[src/rtl/bw_clk_cl_ctl_if.sv]
// Signal bundle for the cluster clock-enable sequencer: async requests in,
// registered cluster enables/reset and status out, plus the FSM state for debug.
interface bw_clk_cl_ctl_if #(
  parameter int NCL = 4
);
  // Requests are level signals with no handshake: the sequencer samples them
  // through 2-flop synchronizers, and every output is a registered level.
  logic           en_req;
  logic           dbg_stop;
  logic           dbg_step;
  logic [NCL-1:0] cl_en;
  logic           cl_rst_l;
  logic           clk_stable;
  logic           busy;
  logic [2:0]     state;

  modport master (
    output en_req, dbg_stop, dbg_step,
    input  cl_en, cl_rst_l, clk_stable, busy, state
  );

  modport slave (
    input  en_req, dbg_stop, dbg_step,
    output cl_en, cl_rst_l, clk_stable, busy, state
  );
endinterface

[src/rtl/bw_clk_cl_ctl.sv]
// Cluster clock-enable sequencer: staggers per-cluster enables on ramp up/down,
// releases cluster reset after the ramp, and supports debug freeze/single-step.
module bw_clk_cl_ctl #(
  parameter int NCL      = 4,
  parameter int GAP      = 4,
  parameter int RST_HOLD = 16,
  parameter int STEP_LEN = 2
) (
  input  logic             rclk,
  input  logic             arst,
  bw_clk_cl_ctl_if.slave   bus
);

  localparam int MAXC = (GAP > RST_HOLD) ? ((GAP > STEP_LEN) ? GAP : STEP_LEN)
                                         : ((RST_HOLD > STEP_LEN) ? RST_HOLD : STEP_LEN);
  localparam int CW = $clog2(MAXC + 1);
  localparam logic [NCL-1:0] ONES = '1;

  typedef enum logic [2:0] {
    S_OFF     = 3'd0,
    S_RAMP_UP = 3'd1,
    S_HOLD    = 3'd2,
    S_RUN     = 3'd3,
    S_RAMP_DN = 3'd4,
    S_FROZEN  = 3'd5
  } state_t;

  state_t         state;
  logic [CW-1:0]  cnt;
  logic [NCL-1:0] cl_en;
  logic           cl_rst_l;
  logic           clk_stable;
  logic           busy;

  logic en_m, en_s, stop_m, stop_s, step_m, step_s, step_q;
  logic step_rise;

  always_ff @(posedge rclk or posedge arst) begin
    if (arst) begin
      en_m   <= 1'b0;
      en_s   <= 1'b0;
      stop_m <= 1'b0;
      stop_s <= 1'b0;
      step_m <= 1'b0;
      step_s <= 1'b0;
      step_q <= 1'b0;
    end else begin
      en_m   <= bus.en_req;
      en_s   <= en_m;
      stop_m <= bus.dbg_stop;
      stop_s <= stop_m;
      step_m <= bus.dbg_step;
      step_s <= step_m;
      step_q <= step_s;
    end
  end

  assign step_rise = step_s & ~step_q;

  // Enables are always a contiguous run from bit 0, so ramps are plain shifts.
  always_ff @(posedge rclk or posedge arst) begin
    if (arst) begin
      state      <= S_OFF;
      cnt        <= '0;
      cl_en      <= '0;
      cl_rst_l   <= 1'b0;
      clk_stable <= 1'b0;
      busy       <= 1'b0;
    end else begin
      case (state)
        S_OFF: begin
          if (en_s) begin
            state <= S_RAMP_UP;
            cl_en <= NCL'(1);
            cnt   <= CW'(GAP - 1);
            busy  <= 1'b1;
          end
        end
        S_RAMP_UP: begin
          if (!en_s) begin
            state <= S_RAMP_DN;
            cnt   <= CW'(GAP - 1);
          end else if (cnt == '0) begin
            cl_en <= {cl_en[NCL-2:0], 1'b1};
            if (cl_en[NCL-2]) begin
              state <= S_HOLD;
              cnt   <= CW'(RST_HOLD - 1);
            end else begin
              cnt <= CW'(GAP - 1);
            end
          end else begin
            cnt <= cnt - 1'b1;
          end
        end
        S_HOLD: begin
          if (!en_s) begin
            state <= S_RAMP_DN;
            cnt   <= CW'(GAP - 1);
          end else if (cnt == '0) begin
            state      <= S_RUN;
            cl_rst_l   <= 1'b1;
            clk_stable <= 1'b1;
            busy       <= 1'b0;
          end else begin
            cnt <= cnt - 1'b1;
          end
        end
        S_RUN: begin
          if (!en_s) begin
            state      <= S_RAMP_DN;
            cnt        <= CW'(GAP - 1);
            cl_rst_l   <= 1'b0;
            clk_stable <= 1'b0;
            busy       <= 1'b1;
          end else if (stop_s) begin
            state      <= S_FROZEN;
            cl_en      <= '0;
            clk_stable <= 1'b0;
          end
        end
        S_RAMP_DN: begin
          // en_s is deliberately ignored here; OFF restarts the ramp cleanly.
          if (cnt == '0) begin
            cl_en <= cl_en >> 1;
            if (cl_en[NCL-1:1] == '0) begin
              state <= S_OFF;
              busy  <= 1'b0;
            end else begin
              cnt <= CW'(GAP - 1);
            end
          end else begin
            cnt <= cnt - 1'b1;
          end
        end
        S_FROZEN: begin
          if (!en_s) begin
            state    <= S_OFF;
            cl_en    <= '0;
            cl_rst_l <= 1'b0;
          end else if (!stop_s) begin
            state      <= S_RUN;
            cl_en      <= ONES;
            clk_stable <= 1'b1;
          end else if (cl_en[0]) begin
            // Step in progress; new step requests are dropped until it ends.
            if (cnt == '0) cl_en <= '0;
            else           cnt   <= cnt - 1'b1;
          end else if (step_rise) begin
            cl_en <= ONES;
            cnt   <= CW'(STEP_LEN - 1);
          end
        end
        default: begin
          state      <= S_OFF;
          cl_en      <= '0;
          cl_rst_l   <= 1'b0;
          clk_stable <= 1'b0;
          busy       <= 1'b0;
        end
      endcase
    end
  end

  assign bus.cl_en      = cl_en;
  assign bus.cl_rst_l   = cl_rst_l;
  assign bus.clk_stable = clk_stable;
  assign bus.busy       = busy;
  assign bus.state      = state;

endmodule

[src/flat_wrapper.sv]
// flat-port wrapper written by rule: the top's interface ports become plain ports
module bw_clk_cl_ctl_flat 
#(
  parameter int NCL      = 4,
  parameter int GAP      = 4,
  parameter int RST_HOLD = 16,
  parameter int STEP_LEN = 2
)
  (rclk, arst, bus_en_req, bus_dbg_stop, bus_dbg_step, bus_cl_en, bus_cl_rst_l, bus_clk_stable, bus_busy, bus_state);
  bw_clk_cl_ctl_if #(.NCL(NCL)) bus_i ();
  input  logic rclk;
  input  logic arst;
  input wire logic [$bits(bus_i.en_req)-1:0] bus_en_req;
  input wire logic [$bits(bus_i.dbg_stop)-1:0] bus_dbg_stop;
  input wire logic [$bits(bus_i.dbg_step)-1:0] bus_dbg_step;
  output wire logic [$bits(bus_i.cl_en)-1:0] bus_cl_en;
  output wire logic [$bits(bus_i.cl_rst_l)-1:0] bus_cl_rst_l;
  output wire logic [$bits(bus_i.clk_stable)-1:0] bus_clk_stable;
  output wire logic [$bits(bus_i.busy)-1:0] bus_busy;
  output wire logic [$bits(bus_i.state)-1:0] bus_state;
  assign bus_i.en_req = bus_en_req;
  assign bus_i.dbg_stop = bus_dbg_stop;
  assign bus_i.dbg_step = bus_dbg_step;
  assign bus_cl_en = bus_i.cl_en;
  assign bus_cl_rst_l = bus_i.cl_rst_l;
  assign bus_clk_stable = bus_i.clk_stable;
  assign bus_busy = bus_i.busy;
  assign bus_state = bus_i.state;
  bw_clk_cl_ctl #(.NCL(NCL), .GAP(GAP), .RST_HOLD(RST_HOLD), .STEP_LEN(STEP_LEN)) u_core (.rclk(rclk), .arst(arst), .bus(bus_i));
endmodule
[config.mk]
export PLATFORM = asap7
export DESIGN_NAME = bw_clk_cl_ctl_flat
export DESIGN_NICKNAME = d
export VERILOG_FILES = /design/src/rtl/bw_clk_cl_ctl_if.sv /design/src/rtl/bw_clk_cl_ctl.sv /design/src/flat_wrapper.sv
export SDC_FILE = /design/constraint.sdc
export NUM_CORES = 1
export LEC_CHECK = 0
export ABC_AREA = 1
export BUFFER_PORTS_ARGS = -buffer_cell BUFx3_ASAP7_75t_R
export CAP_MARGIN = 25
export CORE_MARGIN = 2
export CORE_UTILIZATION = 61
export CORNER = WC
export DETAILED_ROUTE_END_ITERATION = 7
export HOLD_SLACK_MARGIN = 8.0
export PLACE_DENSITY = 0.83
export SLEW_MARGIN = 20
export SYNTH_ARGS = -nofsm -noshare
export SYNTH_HDL_FRONTEND = slang
export SYNTH_SLANG_ARGS = --single-unit
export TNS_END_PERCENT = 20
[constraint.sdc]
# times in ps, capacitances in fF
create_clock -name rclk -period 580 [get_ports rclk]
set_clock_uncertainty 20 [all_clocks]
set_input_delay 58 -clock rclk [delete_from_list [all_inputs] [get_ports rclk]]
set_output_delay 58 -clock rclk [all_outputs]
set_load 1 [all_outputs]
**Word-level counts from Yosys, hierarchy flattened**

Cells that the tools add are included.

- Muxes and demuxes: 55
- Equality and inequality tests: 28
- Reduce and logical (&&, ||, !) cells: 14
- Bitwise logic cells: 5
- Add/sub/neg operators: 1

Operators with widths:

| kind | count |
|---|---|
| $mux W5 | 12 |
| $mux W4 | 12 |
| $mux W3 | 12 |
| $pmux W5 S6 | 1 |
| $pmux W4 S6 | 1 |
| $ne A2 B1 Y1 const B | 11 |
| $reduce_and A7 Y1 | 3 |
| $pmux W3 S6 | 1 |
| $ne A3 B3 Y1 const B | 5 |
| $mux W1 | 13 |
| $reduce_and A9 Y1 | 1 |
| $reduce_and A8 Y1 | 1 |
| $eq A3 B2 Y1 const B | 2 |
| $eq A3 B3 Y1 const B | 2 |
| $logic_not A3 Y1 | 2 |
| $ne A2 B2 Y1 const B | 3 |
| $reduce_and A6 Y1 | 1 |
| $reduce_bool A6 Y1 | 1 |
| $logic_not A5 Y1 | 1 |
| $ne A5 B4 Y1 const B | 1 |
| $ne A5 B5 Y1 const B | 1 |
| $pmux W1 S5 | 1 |
| $sub A5 B1 Y5 const B | 1 |
| $not A1 Y1 | 4 |
| other kinds (9) | 10 |

- Output and inout bits: 10
- Register bits after elaboration: 22

**Logic depth before layout (Yosys ltp)**

Gate-level depths: netlist (run 1).

- Depth after elaboration: 7
- Depth in mapped cells: 11
- Mapped depth without buffers: 10

**Least setup slack after synthesis (run 1)**

No wires, ideal clock.

- Path kind: reg-to-reg
- From: register u_core.state[2] (netlist: u_core.bus.state[2])
- To: register u_core.cl_en[2] (netlist: u_core.bus.cl_en[2])
- Required time: 524.1 ps
- Arrival time: 366.0 ps
- Path slack: 158.1 ps
- Stages on the path, launching flop included: 11
- Buffers on the path: 1
- Cell sequence: DFFASRHQNx1 -> BUFx12f -> CKINVDCx16 -> NAND2x2 -> NOR2x2 -> INVx4 -> OAI21x1 -> NOR2x2 -> NAND2x2 -> OAI21x1 -> NAND2x2

- Word-level cells in the longest chain between the ends: 3
- Elaborated cells between the ends (all ways): 17
- Classes of those cells: 13 x eq/ne; 1 x mux; 1 x bitwise; 2 x reduce/logical

RTL lines:

| item | RTL line | text |
|---|---|---|
| from (decl) | bw_clk_cl_ctl.sv:28 | `state_t state;` |
| from (signal assigned) | bw_clk_cl_ctl.sv:63 | `state <= S_OFF;` |
| from (signal assigned) | bw_clk_cl_ctl.sv:73 | `state <= S_RAMP_UP;` |
| from (signal assigned) | bw_clk_cl_ctl.sv:81 | `state <= S_RAMP_DN;` |
| $eq A3 B3 Y1, or another cell as far along | bw_clk_cl_ctl.sv:70 | `case (state)` |
| $ne A5 B4 Y1 (no source line), or another cell as far along | - |  |
| $reduce_and A9 Y1 (no source line) | - |  |
| to (signal assigned) | bw_clk_cl_ctl.sv:84 | `cl_en <= {cl_en[NCL-2:0], 1'b1};` |
| to (signal assigned) | bw_clk_cl_ctl.sv:124 | `cl_en <= cl_en >> 1;` |
| to (decl) | bw_clk_cl_ctl.sv:30 | `logic [NCL-1:0] cl_en;` |

Several ways; a longest one is shown, not always the timed one.
A chain may end at the register's enable or synchronous reset.

**Final worst setup path (run 1)**

- From: register u_core.state[1] (netlist: u_core.bus.state[1])
- To: register u_core.cl_en[1] (netlist: u_core.bus.cl_en[1])

Same word-level chain as after synthesis.

==> results.sh, run 1 <==
export IMPL_grtUsageTotal_pct=5.58
export IMPL_num_vias=1905
export IMPL_syn_area_per_cell_um2=0.138
export IMPL_fin_tns_setup_ps=0
export IMPL_grt_pass1_wl_um=896
export IMPL_place_inst=296
export IMPL_dr_pass1_iters=2
export IMPL_synth_comb_area_leader="simple AND/OR/NAND/NOR gates"
export IMPL_drtIter0Drc=16
export IMPL_cts_sinks=22
export IMPL_worst_path_max_fanout=8
export IMPL_crit_required_ps=607
export IMPL_dieArea_um2=120
export IMPL_viasPerCell=6.15
export IMPL_ioPinCount=15
export IMPL_yosys_warnings=1
export IMPL_cts_buffers=3
export IMPL_rows=25
export IMPL_ys_ff_latch=22
export IMPL_setup_violations=0
export IMPL_ant_nets=0
export IMPL_cts_max_level=1
export IMPL_timing_final_crit_period_ps=511
export IMPL_fillers=229
export IMPL_synth_compound_area_share_pct=22.0
export IMPL_crit_path_end_kind="flip-flop"
export IMPL_grt_pass1_vias=1806
export IMPL_outcome="complete, no violations"
export IMPL_synthAdderAreaFrac_pct=0
export IMPL_p_per_area_mw_per_mm2=8180
export IMPL_fin_nets=266
export IMPL_cp_data_arrival_time_ps=538
export IMPL_postRouteWirelength_um=514
export IMPL_hold_viol=0
export IMPL_drive_gt1_share_pct=30.8
export IMPL_path_class="flip-flop to flip-flop"
export IMPL_synthDistinctLibCells=32
export IMPL_cts_root_buffer="BUFx2"
export IMPL_clk_pin_slew_ps=66
export IMPL_layout_cells_non_filler=310
export IMPL_drv_cap=0
export IMPL_start_util_pct=63.7
export IMPL_layout_common_cells="29 x NAND2x1, 29 x OAI21x1, 22 x DFFASRHQNx1, 22 x TIEHIx1, 20 x INVx1"
export IMPL_yosys_area_share_simple_pct=37.8
export IMPL_dieHeight_um=11.0
export IMPL_max_slew_margin_pct=37.2
export IMPL_hp_class="input port to flip-flop"
export IMPL_gr_total_overflow=0
export IMPL_diodes=0
export IMPL_worst_ir_drop_vdd_mv=1.74
export IMPL_clk_latency_ps=75
export IMPL_numPortBuffers=14
export IMPL_drc=0
export IMPL_ys_seq_area_share_pct=28.3
export IMPL_worstMarginPinSlew_ps=201
export IMPL_place_hpwl_um=414
export IMPL_syn_area_um2=29.5
export IMPL_syn_inst=213
export IMPL_gp_congestion=0.536
export IMPL_coreArea_um2=46.3
export IMPL_area_growth_pct=13.3
export IMPL_fin_crit_sh_pct=88.1
export IMPL_die_w_um=11.0
export IMPL_leakage_nw=332
export IMPL_clock_fmax_mhz=1960
export IMPL_grt_max_degree=23
export IMPL_crit_path_start_kind="flip-flop"
export IMPL_wl_per_cell_um=1.66
export IMPL_rsz0062_at_grt="false"
export IMPL_cts_buffer_depth=2
export IMPL_finalMaxSlewViolations=0
export IMPL_yosys_area_share_xor_xnor_pct=1.09
export IMPL_cts_tree="done"
power by group:
part	total, mW	internal (mW)	switching [mW]
Sequential	0.0600	0.0445	0.0154
Clock	0.0163	0.00481	0.0115
Combinational	0.197	0.0744	0.122
sequential cells by signal (all words and copies together), names as in the netlist:
name and flops:
u_core.bus.busy 1, u_core.step_q 1, u_core.stop_s 1, u_core.step_m 1
u_core.bus.cl_en 4, u_core.cnt 5, u_core.en_m 1, u_core.bus.cl_rst_l 1
u_core.step_s 1, u_core.stop_m 1, u_core.bus.state 3, u_core.en_s 1
u_core.bus.clk_stable 1
final timing paths:
| path | start | end | slack (ps) | cells after the start |
|---|---|---|---|---|
| setup / recovery | u_core.bus.state[1] | u_core.bus.cl_en[1] | 69 | 7 |
| hold / removal | bus_en_req | u_core.en_m | 28 | 4 |
| setup reg to reg | u_core.bus.state[1] | u_core.bus.cl_en[1] | 69 | 7 |
| hold reg to reg | u_core.en_m | u_core.en_s | 46 | 1 |
| max in group asynchronous | arst | u_core.cnt[1] | 460 | 4 |
| min in group asynchronous | arst | u_core.en_m | 33 | 4 |
Yosys cell counts (all sizes together):
master     number  share of area, %
OAI21          29                11
NAND3          12               7.9
NOR2           27                10
OR3             2              0.59
AOI21          14               5.5
AO21            6               1.8
AOI211          1              0.59
DFFASRHQN      22                28
AOI22           3               1.5
TIEHI           1              0.15
AND3            3              0.89
BUF             6               3.4
AND2            7               2.1
XOR2            2               1.1
OR5             1              0.44
OAI22           1              0.49
NAND2          38                13
NOR3            3               2.5
INV            31               5.8
CKINVDC         1               1.5
OA21            2              0.69
AND4            1              0.35
timing repair:
action | in CTS | in global routing
hold endpoints to repair | 3 | 10
setup buffers | 0 | 0
resized for setup | 0 | 0
hold buffers | 9 | 1
worst max-delay path, stage by stage, from the launching register on:
cell	delay, ps
DFFASRHQNx1	184
AND2x2	73
NAND2x1	39
AOI21x1	48
INVx1	35
NAND2x2	35
OAI21x1	25
NAND2x2	23
final cells by class:
type	instances	area (µm²)	share of cell area (%)
Multi-Input combinational cell	152	18.0	53.8
Sequential cell	22	8.34	25.0
Clock inverter	1	0.0729	0.218
Tap cell	50	1.46	4.36
Clock buffer	3	0.219	0.654
Tie cell	22	0.962	2.88
Inverter	32	2.16	6.46
Timing Repair Buffer	28	2.25	6.72
cell families after synthesis:
group,after synthesis
AOI/OAI and AO/OA,56
xor gates and xnor gates,2
buffers and inverters,38
DFF,22
other,1
and+or+nand+nor,94
metrics by stage:
step / worst slack, ps / utilization, % / hold WS, ps / power [mW] / cell area, µm²
6_report: 68.9 / 72.2 / 28.0 / 0.273 / 33.4
5_1_grt: 58.2 / 72.2 / 22.7 / 0.286 / 33.4
4_1_cts: 77.9 / 72.0 / 8.19 / 0.273 / 33.3
3_5_place_dp: 90.1 / 70.0 / 42.7 / 0.257 / 32.4
3_3_place_gp: 95.5 / 70.0 / 42.6 / 0.255 / 32.4
2_1_floorplan: 158 / - / 19.1 / 0.236 / 30.4
routing by layer:
| layer | vias to the layer above | global-route usage, % | wire length, µm |
|---|---|---|---|
| M1 | 752 | - | - |
| M5 | 0 | 1.36 | 7 |
| M4 | 10 | 1.58 | 41 |
| M7 | - | 0 | 0 |
| M2 | 1061 | 12.9 | 203 |
| M3 | 82 | 11.1 | 261 |
| M6 | 0 | 0 | 0 |
Note: power is estimated with default switching activity, not from simulation.
==> run 2, diff against run 1 <==
--- a/config.mk
+++ b/config.mk
@@ -6,14 +6,14 @@
 export NUM_CORES = 1
 export LEC_CHECK = 0
 export ABC_AREA = 1
-export BUFFER_PORTS_ARGS = -buffer_cell BUFx3_ASAP7_75t_R
 export CAP_MARGIN = 25
 export CORE_MARGIN = 2
-export CORE_UTILIZATION = 61
+export CORE_UTILIZATION = 68
 export CORNER = WC
 export DETAILED_ROUTE_END_ITERATION = 7
+export DONT_BUFFER_PORTS = 1
 export HOLD_SLACK_MARGIN = 8.0
-export PLACE_DENSITY = 0.83
+export PLACE_DENSITY = 0.88
 export SLEW_MARGIN = 20
 export SYNTH_ARGS = -nofsm -noshare
 export SYNTH_HDL_FRONTEND = slang
==> constraint.sdc (replaced) <==
# times in ps, capacitances in fF
create_clock -name rclk -period 645 [get_ports rclk]
set_clock_uncertainty 20 [all_clocks]
set_input_delay 64.5 -clock rclk [delete_from_list [all_inputs] [get_ports rclk]]
set_output_delay 64.5 -clock rclk [all_outputs]
set_load 1 [all_outputs]
==> results.sh, run 2 (synthesis results as in run 1) <==
export IMPL_numPortBuffers=0
export IMPL_grt_max_degree=23
export IMPL_hold_viol=0
export IMPL_clk_pin_slew_ps=58
export IMPL_cpPeakStageDelay_ps=186
export IMPL_diodes=0
export IMPL_layout_common_cells="29 x NAND2x1, 29 x OAI21x1, 22 x DFFASRHQNx1, 22 x TIEHIx1, 20 x INVx1"
export IMPL_rsz0062_at_grt="false"
export IMPL_drv_cap=0
export IMPL_place_hpwl_um=420
export IMPL_dr_wl_m3_um=294
export IMPL_dieHeight_um=10.6
export IMPL_cts_max_level=1
export IMPL_seqCellArea_um2=8.34
export IMPL_rows=23
export IMPL_crit_path_start_kind="flip-flop"
export IMPL_cts_root_buffer="BUFx2"
export IMPL_ff2ff_path_depth=8
export IMPL_cp_data_arrival_time_ps=547
export IMPL_grtUsageTotal_pct=6.15
export IMPL_num_vias=1916
export IMPL_worst_ir_drop_vdd_mv=2.60
export IMPL_ant_nets=0
export IMPL_fin_nets=252
export IMPL_outcome="complete, no violations"
export IMPL_multi_input_area_um2=18.0
export IMPL_cts_tree="done"
export IMPL_top_register="u_core.cnt"
export IMPL_viasPerCell=6.56
export IMPL_largest_reg_flops=5
export IMPL_top_layer="M5"
export IMPL_dieArea_um2=112
export IMPL_total_power_mw=0.242
export IMPL_cpMaxStageDelayCell="DFFASRHQNx1"
export IMPL_setup_violations=0
export IMPL_coreArea_um2=40.6
export IMPL_gr_total_overflow=0
export IMPL_die_w_um=10.6
export IMPL_critical_path_cell_chain="NOR2x2 -> NAND2x1 -> NOR2x2 -> NOR2x1 -> NAND2x1 -> NOR2x1 -> NAND2x1 -> NAND2x1"
export IMPL_drive_gt1_share_pct=26.8
export IMPL_worstMarginPinSlew_ps=216
export IMPL_dr_pass1_iters=4
export IMPL_grt_pass1_vias=1889
export IMPL_ioPinCount=15
export IMPL_drc=0
export IMPL_cp_common_cell="NAND2x1"
export IMPL_fillers=185
export IMPL_max_slew_margin_pct=32.4
export IMPL_fin_tns_setup_ps=0
export IMPL_route_m4_wl_um=60
export IMPL_wl_per_cell_um=1.85
export IMPL_post_cts_repair_setup_buffers=0
export IMPL_timing_final_crit_period_ps=515
export IMPL_hp_class="input port to flip-flop"
export IMPL_m2Wirelength_um=172
export IMPL_postRouteWirelength_um=539
export IMPL_gp_congestion=0.522
export IMPL_post_cts_resized=0
export IMPL_holdPathStages=3
export IMPL_start_util_pct=72.7
export IMPL_cts_buffers=3
export IMPL_cts_sinks=22
export IMPL_grt_pass1_wl_um=894
export IMPL_leakage_nw=305
export IMPL_area_growth_pct=9.10
export IMPL_worst_path_max_fanout=8
export IMPL_p_per_area_mw_per_mm2=7510
export IMPL_crit_required_ps=677
export IMPL_fin_crit_sh_pct=79.9
export IMPL_rrSetupSlack_ps=130
export IMPL_finalMaxSlewViolations=0
export IMPL_clk_latency_ps=73
export IMPL_clock_fmax_mhz=1940
export IMPL_cts_buffer_depth=2
export IMPL_path_class="flip-flop to flip-flop"
export IMPL_drtIter0Drc=58
export IMPL_crit_path_end_kind="flip-flop"
export IMPL_top_regs="u_core.cnt: 5 flops, u_core.bus.cl_en: 4 flops, u_core.bus.state: 3 flops"
==> run 2: changes by cell type in the layout (fill, tap and decap cells not counted), sizes merged <==
cell and change:
BUF -13, INV -1
==> run 2: power breakdown <==
part           leakage [nW]  internal, mW  switching (mW)
logic                   250        0.0602           0.107
clock network          6.13       0.00783         0.00983
registers              49.1        0.0400          0.0165
total                   305         0.108           0.133
==> run 2: metrics by stage <==
| step | setup WS [ps] | util [%] | cell area [µm²] | cells | hold slack [ps] |
|---|---|---|---|---|---|
| final | 130 | 79.3 | 32.2 | 292 | 15.6 |
| after floorplan | 223 | - | 30.4 | 234 | 25.6 |
| after detailed placement | 137 | 76.2 | 30.9 | 276 | 25.7 |
| after global routing | 111 | 79.3 | 32.2 | 292 | 10.4 |
| after global placement | 145 | 76.2 | 30.9 | 276 | 25.7 |
| after CTS | 133 | 78.9 | 32.0 | 290 | 11.5 |
==> run 2: area by class of cell <==
cell class,count,area share [%]
clock buffers,4,1.22
inverters,32,6.71
well taps,46,4.17
multi-input cells,152,55.8
flip-flops and latches,22,25.9
tie cells,22,2.99
repair buffers,14,3.17
==> run 2: critical path, delay by kind of cell, from the launching register on <==
family / cells / cell delay (ps)
AND/OR/NAND/NOR: 8 / 286
flip-flops: 1 / 186
==> run 2: path summary, 6_finish.rpt <==
path / end / from
setup / recovery: u_core.bus.busy / u_core.bus.state[1]
hold / removal: u_core.en_m / bus_en_req
setup reg to reg: u_core.bus.busy / u_core.bus.state[1]
hold reg to reg: u_core.stop_s / u_core.stop_m
max in group asynchronous: u_core.bus.cl_en[0] / arst
min in group asynchronous: u_core.stop_m / arst
==> run 2: per-layer routing <==
| metal | vias to the layer above | global-route usage, % |
|---|---|---|
| M1 | 725 | - |
| M2 | 1071 | 12.1 |
| M3 | 107 | 14.0 |
| M4 | 13 | 2.27 |
| M5 | 0 | 1.18 |
| M6 | 0 | 0 |
| M7 | - | 0 |
==> run 2: timing repair <==
item | in CTS | in global routing
hold endpoints to repair | 25 | 2
hold buffers | 10 | 2
endpoints found under the setup margin | 0 | 0
